Note: the PDK is modified. The flow below ran on ASAP7 with modified .lib files, in which the cells' delays, pin capacitances and power were randomly rescaled. The results are therefore not those of the original ASAP7. The other PDK files (.lef, .gds, wire RC) are unchanged.

==> config.mk <==
export PLATFORM = asap7
export DESIGN_NAME = ddma_packet_sender
export DESIGN_NICKNAME = d
export VERILOG_FILES = /design/src/rtl/ddma_pkg.sv /design/src/rtl/ddma_flit_fifo.sv /design/src/rtl/ddma_packet_sender.sv
export SDC_FILE = /design/constraint.sdc
export NUM_CORES = 1
export LEC_CHECK = 0
export ABC_AREA = 1
export BC_NLDM_LIB_FILES = /design/modified/asap7sc7p5t_AO_RVT_FF_nldm_211120.lib /design/modified/asap7sc7p5t_INVBUF_RVT_FF_nldm_220122.lib /design/modified/asap7sc7p5t_OA_RVT_FF_nldm_211120.lib /design/modified/asap7sc7p5t_SIMPLE_RVT_FF_nldm_211120.lib /design/modified/asap7sc7p5t_SEQ_RVT_FF_nldm_220123.lib
export BUFFER_PORTS_ARGS = -buffer_cell BUFx2_ASAP7_75t_R
export CAP_MARGIN = 20
export CELL_PAD_IN_SITES_DETAIL_PLACEMENT = 1
export CELL_PAD_IN_SITES_GLOBAL_PLACEMENT = 1
export CORE_ASPECT_RATIO = 0.75
export CORE_UTILIZATION = 41
export CORNER = BC
export DETAILED_ROUTE_END_ITERATION = 6
export PLACE_DENSITY = 0.69
export SKIP_CTS_REPAIR_TIMING = 1
export SLEW_MARGIN = 15
export SYNTH_ARGS = -nofsm -noshare
export SYNTH_HDL_FRONTEND = slang
export SYNTH_SLANG_ARGS = --single-unit
==> constraint.sdc <==
# times in ps, capacitances in fF
create_clock -name clock -period 220 [get_ports clock]
set_input_delay 11 -clock clock [delete_from_list [all_inputs] [get_ports clock]]
set_output_delay 11 -clock clock [all_outputs]
set_load 5 [all_outputs]
==> src/rtl/ddma_pkg.sv <==
// rtl/ddma_pkg.sv - shared constants and FSM state type for the DDMA packet sender
package ddma_pkg;
   localparam int SIZE_WIDTH         = 16;
   localparam int DEFAULT_FLIT_WIDTH = 32;
   localparam int DEFAULT_ADDR_WIDTH = 16;
   localparam int DEFAULT_FIFO_DEPTH = 4;

   typedef enum logic [2:0] {
      IDLE          = 3'd0,
      FETCH_HDR     = 3'd1,
      WAIT_SIZE     = 3'd2,
      FETCH_PAYLOAD = 3'd3,
      DRAIN         = 3'd4,
      DONE          = 3'd5
   } state_t;
endpackage

==> src/rtl/ddma_flit_fifo.sv <==
// rtl/ddma_flit_fifo.sv - synchronous prefetch FIFO for outgoing flits
module ddma_flit_fifo #(
   parameter int WIDTH = 32,
   parameter int DEPTH = 4,
   localparam int PW = $clog2(DEPTH),
   localparam int CW = PW + 1
) (
   input  logic             clock,
   input  logic             reset,
   input  logic             push,
   input  logic [WIDTH-1:0] push_data,
   input  logic             pop,
   output logic [WIDTH-1:0] pop_data,
   output logic             full,
   output logic             empty,
   output logic [CW-1:0]    count
);
   logic [WIDTH-1:0] mem_q [DEPTH];
   logic [PW-1:0]    wr_ptr_q, rd_ptr_q;
   logic [CW-1:0]    count_q, count_d;
   logic             do_push, do_pop;

   assign empty    = (count_q == '0);
   assign full     = (int'(count_q) == DEPTH);
   assign count    = count_q;
   assign pop_data = mem_q[rd_ptr_q];

   // a push into a full FIFO is still legal when the head leaves in the same cycle
   assign do_pop  = pop && !empty;
   assign do_push = push && (!full || do_pop);

   always_comb begin
      count_d = count_q;
      case ({do_push, do_pop})
         2'b10:   count_d = count_q + 1'b1;
         2'b01:   count_d = count_q - 1'b1;
         default: count_d = count_q;
      endcase
   end

   always_ff @(posedge clock) begin
      if (do_push) mem_q[wr_ptr_q] <= push_data;
   end

   always_ff @(posedge clock or posedge reset) begin
      if (reset) begin
         wr_ptr_q <= '0;
         rd_ptr_q <= '0;
         count_q  <= '0;
      end else begin
         if (do_push) wr_ptr_q <= wr_ptr_q + 1'b1;
         if (do_pop)  rd_ptr_q <= rd_ptr_q + 1'b1;
         count_q <= count_d;
      end
   end
endmodule

==> src/rtl/ddma_packet_sender.sv <==
// rtl/ddma_packet_sender.sv - fetches a header/size/payload packet from memory and streams it to a router port
module ddma_packet_sender
   import ddma_pkg::*;
#(
   parameter int FLIT_WIDTH = DEFAULT_FLIT_WIDTH,
   parameter int ADDR_WIDTH = DEFAULT_ADDR_WIDTH,
   parameter int FIFO_DEPTH = DEFAULT_FIFO_DEPTH
) (
   input  logic                  clock,
   input  logic                  reset,
   input  logic                  start,
   input  logic [ADDR_WIDTH-1:0] base_addr,
   output logic                  busy,
   output logic                  done,
   output logic                  mem_rd,
   output logic [ADDR_WIDTH-1:0] mem_addr,
   input  logic [FLIT_WIDTH-1:0] mem_data,
   output logic                  clock_rx,
   output logic                  rx,
   output logic [FLIT_WIDTH-1:0] data_i,
   input  logic                  credit_o
);
   localparam int CW = $clog2(FIFO_DEPTH) + 1;

   state_t                state_q, state_d;
   logic [ADDR_WIDTH-1:0] addr_q, addr_d;
   logic                  hdr_cnt_q, hdr_cnt_d;
   logic [SIZE_WIDTH-1:0] size_q, size_d;
   logic [SIZE_WIDTH-1:0] pay_cnt_q, pay_cnt_d;
   logic                  rd_pend_q;
   logic                  rd_is_size_q, rd_is_size_d;

   logic                  fifo_full, fifo_empty, fifo_pop;
   logic [CW-1:0]         fifo_count;
   logic [FLIT_WIDTH-1:0] fifo_head;
   logic                  can_issue, last_accept;

   // the in-flight read already owns a FIFO slot, so overflow is impossible
   assign can_issue   = !fifo_full && ((int'(fifo_count) + int'(rd_pend_q)) < FIFO_DEPTH);
   assign fifo_pop    = rx && credit_o;
   assign last_accept = (state_q == DRAIN) && fifo_pop && !rd_pend_q && (int'(fifo_count) == 1);

   assign busy     = (state_q != IDLE);
   assign done     = (state_q == DONE);
   assign mem_addr = addr_q;
   assign clock_rx = clock;
   assign rx       = !fifo_empty;
   assign data_i   = fifo_empty ? '0 : fifo_head;

   ddma_flit_fifo #(
      .WIDTH (FLIT_WIDTH),
      .DEPTH (FIFO_DEPTH)
   ) u_fifo (
      .clock     (clock),
      .reset     (reset),
      .push      (rd_pend_q),
      .push_data (mem_data),
      .pop       (fifo_pop),
      .pop_data  (fifo_head),
      .full      (fifo_full),
      .empty     (fifo_empty),
      .count     (fifo_count)
   );

   always_comb begin
      state_d      = state_q;
      addr_d       = addr_q;
      hdr_cnt_d    = hdr_cnt_q;
      size_d       = size_q;
      pay_cnt_d    = pay_cnt_q;
      mem_rd       = 1'b0;
      rd_is_size_d = 1'b0;
      case (state_q)
         IDLE: begin
            if (start) begin
               addr_d    = base_addr;
               hdr_cnt_d = 1'b0;
               pay_cnt_d = '0;
               state_d   = FETCH_HDR;
            end
         end
         FETCH_HDR: begin
            if (can_issue) begin
               mem_rd    = 1'b1;
               addr_d    = addr_q + 1'b1;
               hdr_cnt_d = 1'b1;
               if (hdr_cnt_q) begin
                  rd_is_size_d = 1'b1;
                  state_d      = WAIT_SIZE;
               end
            end
         end
         WAIT_SIZE: begin
            if (rd_pend_q && rd_is_size_q) begin
               size_d  = mem_data[SIZE_WIDTH-1:0];
               state_d = (mem_data[SIZE_WIDTH-1:0] != '0) ? FETCH_PAYLOAD : DRAIN;
            end
         end
         FETCH_PAYLOAD: begin
            if (can_issue) begin
               mem_rd    = 1'b1;
               addr_d    = addr_q + 1'b1;
               pay_cnt_d = pay_cnt_q + 1'b1;
               if (pay_cnt_q == size_q - 1'b1) state_d = DRAIN;
            end
         end
         DRAIN: begin
            if (last_accept) state_d = DONE;
         end
         DONE:    state_d = IDLE;
         default: state_d = IDLE;
      endcase
   end

   always_ff @(posedge clock or posedge reset) begin
      if (reset) begin
         state_q      <= IDLE;
         addr_q       <= '0;
         hdr_cnt_q    <= 1'b0;
         size_q       <= '0;
         pay_cnt_q    <= '0;
         rd_pend_q    <= 1'b0;
         rd_is_size_q <= 1'b0;
      end else begin
         state_q      <= state_d;
         addr_q       <= addr_d;
         hdr_cnt_q    <= hdr_cnt_d;
         size_q       <= size_d;
         pay_cnt_q    <= pay_cnt_d;
         rd_pend_q    <= mem_rd;
         rd_is_size_q <= rd_is_size_d;
      end
   end
endmodule

==> asap7_excerpts/config.mk <==
# Some lines of asap7/config.mk
# A value set with ?= is a default, which the design's own settings replace.
export DONT_USE_CELLS          = *x1p*_ASAP7* *xp*_ASAP7*
export DONT_USE_CELLS          += SDF* ICG*
export PLACE_DENSITY ?= 0.60
export MIN_ROUTING_LAYER       ?= M2
export MIN_CLK_ROUTING_LAYER   ?= M4
export MAX_ROUTING_LAYER       ?= M7
==> asap7_excerpts/tech.lef <==
# Some lines of asap7/lef/asap7_tech_1x_201209.lef
LAYER M1
  TYPE ROUTING ;
  DIRECTION VERTICAL ;
  PITCH 0.036 ;
  WIDTH 0.018 ;
END M1
LAYER M2
  TYPE ROUTING ;
  DIRECTION HORIZONTAL ;
  WIDTH 0.018 ;
  PITCH 0.045 0.036 ;
END M2
LAYER M3
  TYPE ROUTING ;
  DIRECTION VERTICAL ;
  PITCH 0.036 ;
  WIDTH 0.018 ;
END M3
LAYER M4
  TYPE ROUTING ;
  DIRECTION HORIZONTAL ;
  PITCH 0.048 ;
  WIDTH 0.024 ;
END M4
LAYER M5
  TYPE ROUTING ;
  DIRECTION VERTICAL ;
  PITCH 0.048 ;
  WIDTH 0.024 ;
END M5
LAYER M6
  TYPE ROUTING ;
  DIRECTION HORIZONTAL ;
  PITCH 0.064 ;
  WIDTH 0.032 ;
END M6
LAYER M7
  TYPE ROUTING ;
  DIRECTION VERTICAL ;
  PITCH 0.064 ;
  WIDTH 0.032 ;
  TYPE ROUTING ;
  DIRECTION VERTICAL ;
END M7
# Some lines of asap7/lef/asap7sc7p5t_28_R_1x_220121a.lef
SITE asap7sc7p5t
  CLASS CORE ;
  SIZE 0.054 BY 0.270 ;
END asap7sc7p5t
==> asap7_excerpts/setRC.tcl <==
# Some lines of asap7/setRC.tcl
# Resistance in kohm and capacitance in fF, per um of wire. Final timing uses extracted values instead.
set_layer_rc -layer M2 -resistance 4.62311E-02 -capacitance 1.84542E-01
set_layer_rc -layer M3 -resistance 3.63251E-02 -capacitance 1.53955E-01
set_layer_rc -layer M4 -resistance 2.03083E-02 -capacitance 1.89434E-01
set_layer_rc -layer M5 -resistance 1.93005E-02 -capacitance 1.71593E-01
set_layer_rc -layer M6 -resistance 1.18619E-02 -capacitance 1.76146E-01
set_layer_rc -layer M7 -resistance 1.25311E-02 -capacitance 1.47030E-01
set_wire_rc -signal -resistance 3.23151E-02 -capacitance 1.73323E-01
set_wire_rc -clock -resistance 5.13971E-02 -capacitance 1.44549E-01
==> asap7_excerpts/modified/cells.lib <==
/* modified .lib (not the original values) */
/* Excerpt of the modified library that the flow read. Cells: for some kinds of gate, the type with
   the most instances after synthesis (run 1). The tables are samples, cut to their first index
   points. All files have the units and conditions of the first. Everything else is left out. */
/* /design/modified/asap7sc7p5t_AO_RVT_FF_nldm_211120.lib (modified) */
library (asap7sc7p5t_AO_RVT_FF_nldm_211120) {
  delay_model : table_lookup;
  capacitive_load_unit (1,ff);
  leakage_power_unit : "1pW";
  time_unit : "1ps";
  voltage_unit : "1V";
  input_threshold_pct_fall : 50;
  input_threshold_pct_rise : 50;
  nom_voltage : 0.77;
  output_threshold_pct_fall : 50;
  output_threshold_pct_rise : 50;
  slew_lower_threshold_pct_fall : 10;
  slew_lower_threshold_pct_rise : 10;
  slew_upper_threshold_pct_fall : 90;
  slew_upper_threshold_pct_rise : 90;
  lu_table_template (delay_template_7x7_x1) {
    variable_1 : input_net_transition;
    variable_2 : total_output_net_capacitance;
  }
  power_lut_template (power_template_7x7_x1) {
    variable_1 : input_transition_time;
    variable_2 : total_output_net_capacitance;
  }
  cell (AO21x1_ASAP7_75t_R) {
    area : 0.08748;
    leakage_power () {
      value : 63.1516;
    }
    pin (Y) {
      direction : output;
      function : "(A1 * A2) + (B)";
      max_capacitance : 46.08;
      timing () {
        related_pin : "A1";
        timing_sense : positive_unate;
        timing_type : combinational;
        cell_rise (delay_template_7x7_x1) {
          index_1 ("5, 10");
          index_2 ("0.72, 1.44, 2.88");
          values ( \
            "11.6902, 13.8468, 17.7096", \
            "12.5226, 14.6827, 18.5404" \
          );
        }
      }
      internal_power () {
        related_pin : "B";
        when : "(!A1 * !A2)";
        rise_power (power_template_7x7_x1) {
          index_1 ("5, 10");
          index_2 ("0.72, 1.44");
          values ( \
            "0.0772291, 0.0808623", \
            "0.0735208, 0.0765105" \
          );
        }
      }
    }
    pin (A1) {
      direction : input;
      capacitance : 0.626208;
    }
    pin (A2) {
      direction : input;
      capacitance : 0.640515;
    }
    pin (B) {
      direction : input;
      capacitance : 0.640808;
    }
  }
}
/* /design/modified/asap7sc7p5t_INVBUF_RVT_FF_nldm_220122.lib (modified) */
library (asap7sc7p5t_INVBUF_RVT_FF_nldm_211120) {
  lu_table_template (delay_template_7x7_x1) {
    variable_1 : input_net_transition;
    variable_2 : total_output_net_capacitance;
  }
  cell (BUFx2_ASAP7_75t_R) {
    area : 0.0729;
    leakage_power () {
      value : 53.0569;
    }
    pin (Y) {
      direction : output;
      function : "A";
      max_capacitance : 92.16;
      timing () {
        related_pin : "A";
        timing_sense : positive_unate;
        timing_type : combinational;
        cell_rise (delay_template_7x7_x1) {
          index_1 ("5, 10");
          index_2 ("1.44, 2.88, 5.76");
          values ( \
            "10.6514, 12.571, 15.9749", \
            "11.9312, 13.846, 17.252" \
          );
        }
      }
    }
    pin (A) {
      direction : input;
      capacitance : 0.450093;
    }
  }
  cell (INVx1_ASAP7_75t_R) {
    area : 0.04374;
    leakage_power () {
      value : 19.5697;
    }
    pin (Y) {
      direction : output;
      function : "!A";
      max_capacitance : 46.08;
      timing () {
        related_pin : "A";
        timing_sense : negative_unate;
        timing_type : combinational;
        cell_rise (delay_template_7x7_x1) {
          index_1 ("5, 10, 20");
          index_2 ("0.72, 1.44, 2.88");
          values ( \
            "3.34624, 4.6186, 7.11009", \
            "4.2985, 5.70207, 8.18233", \
            "5.64612, 7.51049, 10.4483" \
          );
        }
      }
    }
    pin (A) {
      direction : input;
      capacitance : 0.738413;
    }
  }
}
/* /design/modified/asap7sc7p5t_OA_RVT_FF_nldm_211120.lib (modified) */
library (asap7sc7p5t_OA_RVT_FF_nldm_211120) {
  lu_table_template (delay_template_7x7_x1) {
    variable_1 : input_net_transition;
    variable_2 : total_output_net_capacitance;
  }
  cell (OA21x2_ASAP7_75t_R) {
    area : 0.10206;
    leakage_power () {
      value : 53.2769;
    }
    pin (Y) {
      direction : output;
      function : "(A1 * B) + (A2 * B)";
      max_capacitance : 92.16;
      timing () {
        related_pin : "A1";
        timing_sense : positive_unate;
        timing_type : combinational;
        cell_rise (delay_template_7x7_x1) {
          index_1 ("5, 10");
          index_2 ("1.44, 2.88, 5.76");
          values ( \
            "8.52125, 9.89998, 12.2616", \
            "9.31748, 10.6965, 13.0563" \
          );
        }
      }
    }
    pin (A1) {
      direction : input;
      capacitance : 0.661642;
    }
    pin (A2) {
      direction : input;
      capacitance : 0.693884;
    }
    pin (B) {
      direction : input;
      capacitance : 0.680863;
    }
  }
}
/* /design/modified/asap7sc7p5t_SIMPLE_RVT_FF_nldm_211120.lib (modified) */
library (asap7sc7p5t_SIMPLE_RVT_FF_nldm_250407) {
  lu_table_template (delay_template_7x7) {
    variable_1 : input_net_transition;
    variable_2 : total_output_net_capacitance;
  }
  power_lut_template (power_template_7x7) {
    variable_1 : input_transition_time;
    variable_2 : total_output_net_capacitance;
  }
  cell (AND2x2_ASAP7_75t_R) {
    area : 0.08748;
    cell_leakage_power : 50.2642;
    leakage_power () {
      value : 50.2642;
    }
    pin (Y) {
      direction : output;
      function : "(A * B)";
      max_capacitance : 92.16;
      timing () {
        related_pin : "A";
        timing_sense : positive_unate;
        timing_type : combinational;
        cell_rise (delay_template_7x7) {
          index_1 ("5, 10, 20");
          index_2 ("1.44, 2.88, 5.76");
          values ( \
            "7.6231, 8.9284, 11.1801", \
            "8.13192, 9.43597, 11.6847", \
            "9.03999, 10.351, 12.6063" \
          );
        }
      }
    }
    pin (A) {
      direction : input;
      capacitance : 0.435456;
    }
    pin (B) {
      direction : input;
      capacitance : 0.444298;
    }
  }
  cell (NAND2x1_ASAP7_75t_R) {
    area : 0.08748;
    cell_leakage_power : 41.623;
    leakage_power () {
      value : 41.623;
    }
    pin (Y) {
      direction : output;
      function : "(!A) + (!B)";
      max_capacitance : 46.08;
      timing () {
        related_pin : "A";
        timing_sense : negative_unate;
        timing_type : combinational;
        cell_rise (delay_template_7x7) {
          index_1 ("5, 10");
          index_2 ("0.72, 1.44, 2.88");
          values ( \
            "5.73866, 7.22033, 10.1005", \
            "6.95155, 8.44207, 11.3418" \
          );
        }
      }
    }
    pin (A) {
      direction : input;
      capacitance : 0.938713;
    }
    pin (B) {
      direction : input;
      capacitance : 0.940078;
    }
  }
  cell (NOR2x1_ASAP7_75t_R) {
    area : 0.08748;
    cell_leakage_power : 30.2761;
    leakage_power () {
      value : 30.2761;
    }
    pin (Y) {
      direction : output;
      function : "(!A * !B)";
      max_capacitance : 46.08;
      timing () {
        related_pin : "A";
        timing_sense : negative_unate;
        timing_type : combinational;
        cell_rise (delay_template_7x7) {
          index_1 ("5, 10");
          index_2 ("0.72, 1.44, 2.88");
          values ( \
            "4.1873, 5.35312, 7.6333", \
            "4.93943, 6.14246, 8.43404" \
          );
        }
      }
      internal_power () {
        related_pin : "B";
        rise_power (power_template_7x7) {
          index_1 ("5, 10");
          index_2 ("0.72, 1.44, 2.88");
          values ( \
            "0.372977, 0.381597, 0.388529", \
            "0.363394, 0.370542, 0.379962" \
          );
        }
      }
    }
    pin (A) {
      direction : input;
      capacitance : 0.91513;
    }
    pin (B) {
      direction : input;
      capacitance : 0.92752;
    }
  }
  cell (OR4x1_ASAP7_75t_R) {
    area : 0.10206;
    cell_leakage_power : 30.0476;
    leakage_power () {
      value : 30.0476;
    }
    pin (Y) {
      direction : output;
      function : "(A) + (B) + (C) + (D)";
      max_capacitance : 46.08;
      timing () {
        related_pin : "A";
        timing_sense : positive_unate;
        timing_type : combinational;
        cell_rise (delay_template_7x7) {
          index_1 ("5, 10, 20");
          index_2 ("0.72, 1.44, 2.88");
          values ( \
            "9.16288, 11.0548, 14.6029", \
            "10.4721, 12.3663, 15.9247", \
            "12.2768, 14.2087, 17.7975" \
          );
        }
      }
    }
    pin (A) {
      direction : input;
      capacitance : 0.781747;
    }
    pin (B) {
      direction : input;
      capacitance : 0.730238;
    }
    pin (C) {
      direction : input;
      capacitance : 0.728677;
    }
    pin (D) {
      direction : input;
      capacitance : 0.750227;
    }
  }
  cell (TIEHIx1_ASAP7_75t_R) {
    area : 0.04374;
    cell_leakage_power : 0.432423;
    leakage_power () {
      value : 0.432423;
    }
    pin (H) {
      direction : output;
      function : "1";
    }
  }
  cell (XOR2x2_ASAP7_75t_R) {
    area : 0.16038;
    cell_leakage_power : 85.1688;
    leakage_power () {
      value : 85.1688;
    }
    pin (Y) {
      direction : output;
      function : "(A * !B) + (!A * B)";
      max_capacitance : 92.16;
      timing () {
        related_pin : "A";
        timing_sense : non_unate;
        timing_type : combinational;
        cell_rise (delay_template_7x7) {
          index_1 ("5, 10, 20");
          index_2 ("1.44, 2.88");
          values ( \
            "22.5321, 25.0538", \
            "23.9633, 26.4891", \
            "26.4525, 28.9804" \
          );
        }
      }
    }
    pin (A) {
      direction : input;
      capacitance : 1.1452;
    }
    pin (B) {
      direction : input;
      capacitance : 1.244;
    }
  }
}
/* /design/modified/asap7sc7p5t_SEQ_RVT_FF_nldm_220123.lib (modified) */
library (asap7sc7p5t_SEQ_RVT_FF_nldm_220123) {
  lu_table_template (delay_template_7x7) {
    variable_1 : input_net_transition;
    variable_2 : total_output_net_capacitance;
  }
  power_lut_template (passive_power_template_7x1) {
    variable_1 : input_transition_time;
  }
  cell (DFFHQNx1_ASAP7_75t_R) {
    area : 0.2916;
    leakage_power () {
      value : 117.544;
    }
    pin (QN) {
      direction : output;
      function : "IQN";
      max_capacitance : 46.08;
      timing () {
        related_pin : "CLK";
        timing_sense : non_unate;
        timing_type : rising_edge;
        cell_rise (delay_template_7x7) {
          index_1 ("5, 10, 20");
          index_2 ("0.72, 1.44, 2.88");
          values ( \
            "25.9913, 28.5564, 32.7503", \
            "27.2024, 29.7369, 33.9356", \
            "29.1766, 31.7433, 35.9364" \
          );
        }
      }
    }
    pin (CLK) {
      direction : input;
      capacitance : 0.52201;
      internal_power () {
        when : "(!D * !QN)";
        fall_power (passive_power_template_7x1) {
          index_1 ("5, 10");
          values ( \
            "0.671543, 0.666122" \
          );
        }
      }
    }
    pin (D) {
      direction : input;
      capacitance : 0.62135;
    }
    ff (IQN,IQNN) {
      clocked_on : "CLK";
      next_state : "!D";
    }
  }
}
(results with the modified .lib)
Use of the excerpt's cells after synthesis (run 1)
{"lib_cell": "INVx1", "count": 191, "total_area_um2": 8.354}
{"lib_cell": "NOR2x1", "count": 141, "total_area_um2": 12.335}
{"lib_cell": "AO21x1", "count": 134, "total_area_um2": 11.722}
{"lib_cell": "DFFHQNx1", "count": 128, "total_area_um2": 37.325}
{"lib_cell": "OA21x2", "count": 89, "total_area_um2": 9.083}
{"lib_cell": "AND2x2", "count": 88, "total_area_um2": 7.698}
{"lib_cell": "NAND2x1", "count": 47, "total_area_um2": 4.112}
{"lib_cell": "BUFx2", "count": 34, "total_area_um2": 2.479}
{"lib_cell": "XOR2x2", "count": 11, "total_area_um2": 1.764}
{"lib_cell": "OR4x1", "count": 2, "total_area_um2": 0.204}
{"lib_cell": "TIEHIx1", "count": 1, "total_area_um2": 0.044}
{"lib_cell": "types not in the excerpt (27)", "count": 347, "total_area_um2": 55.914}
{"lib_cell": "all cells", "count": 1213, "total_area_um2": 151.034}

(results with the modified .lib)
==> results of run 1 <==
cell type report:
class                           instances  area, µm²  share of cell area, %
Inverter                              193       8.50                   4.83
Tie cell                               61       2.67                   1.52
Sequential cell                       189       60.4                   34.3
Timing Repair Buffer                  245       18.4                   10.5
Clock inverter                         10       1.34                  0.762
Clock buffer                           23       6.34                   3.60
Tap cell                              122       3.56                   2.02
Multi-Input combinational cell        761       74.8                   42.5
worst paths after layout:
path | end | slack [ps]
worst min register to register | mem_addr[3] | 31
max in group asynchronous | size_q[15] | 188
worst min-delay path | pay_cnt_q[3] | -2
min in group clock | u_fifo.mem_q[3][31] | 2
worst max-delay path | data_i[9] | -0.4
worst max register to register | size_q[10] | 46
cells by family (layout without fill, tap and decap cells):
| logic type | count (synthesis) | in the layout | synth area share [%] |
|---|---|---|---|
| AND/OR/NAND/NOR | 347 | 347 | 20.9 |
| AO/OA/AOI/OAI | 400 | 400 | 27.1 |
| buffers and inverters | 262 | 471 | 10.4 |
| other | 1 | 61 | 0.0290 |
| XOR/XNOR | 14 | 14 | 1.49 |
| flip-flops | 189 | 189 | 40.0 |
worst reg2reg max path, delay by kind of cell (launching register included):
kind                   cells  stage delay, ps
AND/OR/NAND/NOR            2              60
flip-flops                 1              45
AO/OA/AOI/OAI              1               9
buffers and inverters      3              50
stage by stage:
step | setup TNS [ps] | cells | cell area [µm²] | setup WS, ps
after floorplan | 0 | 1273 | 154 | 78.7
after global placement | 0 | 1445 | 159 | 55.6
after CTS | 0 | 1477 | 167 | 24.7
final | -0.516 | 1604 | 176 | -0.388
after detailed placement | 0 | 1445 | 159 | 53.7
after global routing | 0 | 1604 | 176 | 5.51
state kept, by name, summed over array words and instances (netlist names), 2 cells and up:
signal / flops
u_fifo.mem_q: 128
mem_addr: 16
pay_cnt_q: 16
size_q: 16
state_q: 3
u_fifo.count: 3
u_fifo.rd_ptr_q: 2
u_fifo.wr_ptr_q: 2
power by group through the flow:
stage	Clock, mW	Sequential, mW	Combinational [mW]
after global routing	1.14	2.64	4.49
after CTS	1.10	2.60	4.17
after detailed placement	0.0174	2.63	4.15
after global placement	0.0174	2.62	4.12
final	1.08	2.60	4.26
after floorplan	0.0174	2.55	3.69
cells in the mapped netlist (all sizes together):
master       n
XOR2        11
OA21        89
AOI211       1
OA211        2
NAND3        1
NAND2       47
OAI21       73
AOI22        2
AND5         2
AND2        91
OR3          1
DFFHQN     128
INV        193
AO22         1
AO21       191
AND3        44
AND4         5
AOI21       34
OR5          1
DFFASRHQN   61
TIEHI        1
BUF         69
NOR3         9
NOR2       143
XNOR2        3
OAI22        7
OR2          1
OR4          2
metal layers:
layer	up-vias	global-route usage [%]	routed length (µm)
M3	385	16.3	1520
M4	91	1.92	180
M7	-	0	0
M2	5884	21.3	1480
M5	0	2.49	88
M1	4329	-	-
M6	0	0	0
==> impl_metrics.yaml, run 1 <==
run_status:
  status: "complete, but fails checks"
  violations: "hold timing, setup timing"
cells_and_area:
  most-common-layout-cells: "231 x BUFx2, 191 x INVx1, 141 x NOR2x1, 134 x AO21x1, 128 x DFFHQNx1"
  area_delta_synth_final_pct: 16.6
  fin_util_pct: 48.4
  final_common_cell: "BUFx2"
  antenna_cells: 0
  layout.nets: 1521
  drive_above_1_share_pct: 36.2
  fill_cells: 2521
setup_path:
  cp_num_buf_inv: 3
  worstPathRequired_ps: 209
  end_kind: "primary output"
  crit_chain: "BUFx6f, AO21x1, AOI21x1, OAI21x1, INVx1, BUFx2"
  cp_top_family: "compound AO/OA/AOI/OAI gates"
  cp.arrival_ps: 209
  slowest_stage: "AO21x1"
  worstSetupStartpoint: "u_fifo.rd_ptr_q[0]"
  cp-start-kind: "flip-flop"
  reg2reg_depth: 6
  timing.rr.start: "state_q[0]"
  cpPeakStageDelay_ps: 34
  crit_type: "flip-flop to primary output"
  cp_num_cells: 6
  path_max_fanout: 65
sta:
  hold_viol_final: 1
  finalSetupViolations: 2
  drv_slew: 0
  timing.hold.ws_ps: -1.56
  fmax_mhz: 4540
  setup_slack_ps: -0.388
  worst_pin_slew_ps: 160
  slew_headroom_pct: 50.1
  fin_worst_skew_ps: 6.32
  timing.final.crit_period_ps: 220
  post-route-period-util_pct: 100
  rsz0062_at_grt: "false"
pwr:
  p_per_area_nw_per_um2: 45100
  ir_drop_mv: 15.8
  p_leak_nw: 63.7
  p_clk_share_pct: 13.6
  p_int_mw: 4.29
  seq_power_share_pct: 32.7
  total_power_mw: 7.94
  p_switching_mw: 3.66
  sw_frac_of_total_pct: 46.0
  pwr-share-comb_pct: 53.6
routing:
  routedWlPerCell_um: 2.04
  drc: 0
  num_vias: 10689
  drt-initial-drc-count: 132
  antenna_left: 0
  firstDrtPassIters: 4
  viasPerCell: 6.66
  routed_wl_mm: 3.27
clock_tree:
  cts_buffers: 17
  clk_pin_slew_ps: 11
  clkLatencyLatePin_ps: 48
  cts_max_level: 4
  clock-root-buffer: "BUFx8"
  cts_tree: "built"
  clock_path_buffers: 2
synth:
  yosysSeqAreaShare_pct: 40.0
  yosys.cell_types.count: 38
  ys_seq_elements: 189
  synthesis.instances: 1213
  synth_top_area_share_pct: 24.7
  synth_area_um2: 151
  syn_area_per_cell_um2: 0.125
  yosys.area.top_type: "DFFHQNx1"
  synthTopCellsByArea: "DFFHQNx1 25%, DFFASRHQNx1 15%, NOR2x1 8.2%, AO21x1 7.8%, OA21x2 6.0%"
  synth-warning-count: 1
min_path:
  hp-class: "primary input to async pin"
floorplan:
  die_y_um: 18.6
  start_util_pct: 41.5
  core-area_um2: 364
  chipWidth_um: 24.2
  rows: 61
  io_pins: 105
  die-area_um2: 450
place:
  io_buffers: 104
  dp_hpwl_mm: 2.11
  finalWeightedCongestion: 0.532
grt:
  grt_use_total_pct: 8.56
  grt_pass1_wl_mm: 4.95
  grt_max_degree: 66
  grt_overflow: 0
  grt_pass1_vias: 9782
run:
  cap_viol_max_count: 0
(Power assumes the default switching activity.)
==> inputs of run 2 (changes only) <==
Clock period 220 ps to 290 ps, I/O delays scaled along.
(results with the modified .lib)
==> run 2 against run 1 <==
Against the previous run: clock skew is 5.2 ps higher; design area barely moved; largest power group unchanged; via count grew 0.57%; highest routed layer unchanged; non-clock buffer count grew 5; clock power down 24%; combinational power shrank 25%; routed wire length is 2.5% lower; utilization is essentially flat; power shrank 24%; die area unchanged; the flow now finishes without violations; sequential share of layout area barely moved; critical path type unchanged; worst setup slack improved by 57 ps.
==> impl_metrics.yaml, run 2 (same netlist as run 1, synthesis figures left out) <==
place:
  post_dp_cell_area_um2: 159
  dp_hpwl_mm: 2.09
  finalWeightedCongestion: 0.524
  io_buffers: 104
  placed_cells: 1441
setup_path:
  worstPathRequired_ps: 276
  slowest_stage: "DFFASRHQNx1"
  cp_top_family: "buffers and inverters"
  path_max_fanout: 47
  crit_chain: "INVx1, BUFx6f, AO21x1, AOI21x1, OAI21x1, INVx1, BUFx2"
  end_kind: "primary output"
  cp_num_buf_inv: 4
  crit_type: "flip-flop to primary output"
  cpPeakStageDelay_ps: 34
  cp-start-kind: "flip-flop"
  cp.arrival_ps: 219
  path_common_cell: "INVx1"
sta:
  slew_headroom_pct: 61.4
  rsz0062_at_grt: "false"
  hold_viol_final: 0
  worst_pin_slew_ps: 123
  fin_worst_skew_ps: 11.5
  post-route-period-util_pct: 80.4
  finalSetupViolations: 0
  timing.final.crit_period_ps: 233
  fmax_mhz: 4290
  drv_slew: 0
  tns_ps: 0
floorplan:
  io_pins: 105
  rows: 61
  chipWidth_um: 24.2
  die-area_um2: 450
  core-area_um2: 364
  die_y_um: 18.6
  start_util_pct: 41.5
cells_and_area:
  drive_above_1_share_pct: 36.4
  antenna_cells: 0
  fill_cells: 2528
  top_register: "u_fifo.mem_q"
  seqCellArea_um2: 60.4
  final_common_cell: "BUFx2"
  multi_input_area_um2: 74.8
  area_delta_synth_final_pct: 16.5
  layout.nets: 1526
  stdcell_count: 1609
  most-common-layout-cells: "241 x BUFx2, 191 x INVx1, 141 x NOR2x1, 134 x AO21x1, 128 x DFFHQNx1"
  fin_area_um2: 176
  largest_register_ffs: 128
clock_tree:
  cts_buffers: 17
  clkLatencyLatePin_ps: 52
  clock_path_buffers: 2
  cts_tree: "built"
  clk_pin_slew_ps: 11
  cts_max_level: 4
  clock-root-buffer: "BUFx8"
pwr:
  ir_drop_mv: 13.1
  seq_power_share_pct: 33.1
  sw_frac_of_total_pct: 46.0
  pwr-share-comb_pct: 53.3
  p_int_mw: 3.24
  p_leak_nw: 63.5
  p_clk_share_pct: 13.6
  p_switching_mw: 2.76
  p_per_area_nw_per_um2: 34100
routing:
  antenna_left: 0
  drt-initial-drc-count: 123
  routed_wl_mm: 3.19
  viasPerCell: 6.68
  routedWlPerCell_um: 1.98
  firstDrtPassIters: 4
  drc: 0
  num_vias: 10750
min_path:
  hp-class: "primary input to flip-flop"
run:
  cap_viol_max_count: 0
grt:
  grt_overflow: 0
  grt_use_total_pct: 8.41
  grt_pass1_vias: 9738
  grt_max_degree: 65
  grt_pass1_wl_mm: 4.85
run_status:
  status: "finished, final reports clean"
run 2: cell type report:
| cell class | instances | area share, % |
|---|---|---|
| flip-flops and latches | 189 | 34.3 |
| tie cells | 61 | 1.52 |
| clock inverters | 9 | 0.580 |
| inverters | 193 | 4.83 |
| clock buffers | 24 | 3.66 |
| multi-input cells | 761 | 42.5 |
| well taps | 122 | 2.02 |
| repair buffers | 250 | 10.6 |
run 2: worst paths after layout:
check,startpoint,endpoint,slack (ps),cells past startpoint
max,u_fifo.rd_ptr_q[1],data_i[13],57,7
min,mem_data[2],u_fifo.mem_q[1][2],2,4
max reg2reg,u_fifo.count[0],u_fifo.mem_q[0][6],81,6
min reg2reg,mem_addr[3],mem_addr[3],31,1
max in group asynchronous,reset,size_q[9],204,5
min in group asynchronous,reset,mem_addr[12],2,4
run 2: worst register-to-register path: stages (launching register included):
cell         delay, ps
DFFASRHQNx1         44
AND2x4              12
AO21x2              23
NOR2x1               6
BUFx3               23
INVx1               54
AO21x1              37
run 2: stage by stage:
| stage | hold WS (ps) | power [mW] | setup WS (ps) | utilization [%] |
|---|---|---|---|---|
| finish | 1.70 | 6.00 | 56.9 | 48.4 |
| CTS | -27.8 | 5.96 | 62.0 | 45.7 |
| global route | -0.110 | 6.26 | 47.1 | 48.4 |
| detailed placement | 23.8 | 5.15 | 88.3 | 43.6 |
| floorplan | 12.9 | 4.75 | 117 | - |
| global placement | 23.6 | 5.12 | 91.7 | 43.6 |
run 2: power groups by stage:
stage          sequential [mW]  clock [mW]  combinational [mW]
2_1_floorplan             1.93      0.0132                2.80
3_3_place_gp              2.00      0.0132                3.10
3_5_place_dp              2.01      0.0132                3.13
4_1_cts                   1.99       0.827                3.14
5_1_grt                   2.01       0.859                3.38
6_report                  1.98       0.816                3.20
run 2: routing by layer:
metal / global-route usage, % / share of wire, % / wire length [µm] / vias up
M1: - / - / - / 4339
M2: 21.1 / 46 / 1460 / 5971
M3: 15.8 / 47 / 1480 / 350
M4: 2.25 / 5.0 / 159 / 90
M5: 2.18 / 2.6 / 82 / 0
M6: 0 / 0 / 0 / 0
M7: 0 / 0 / 0 / -
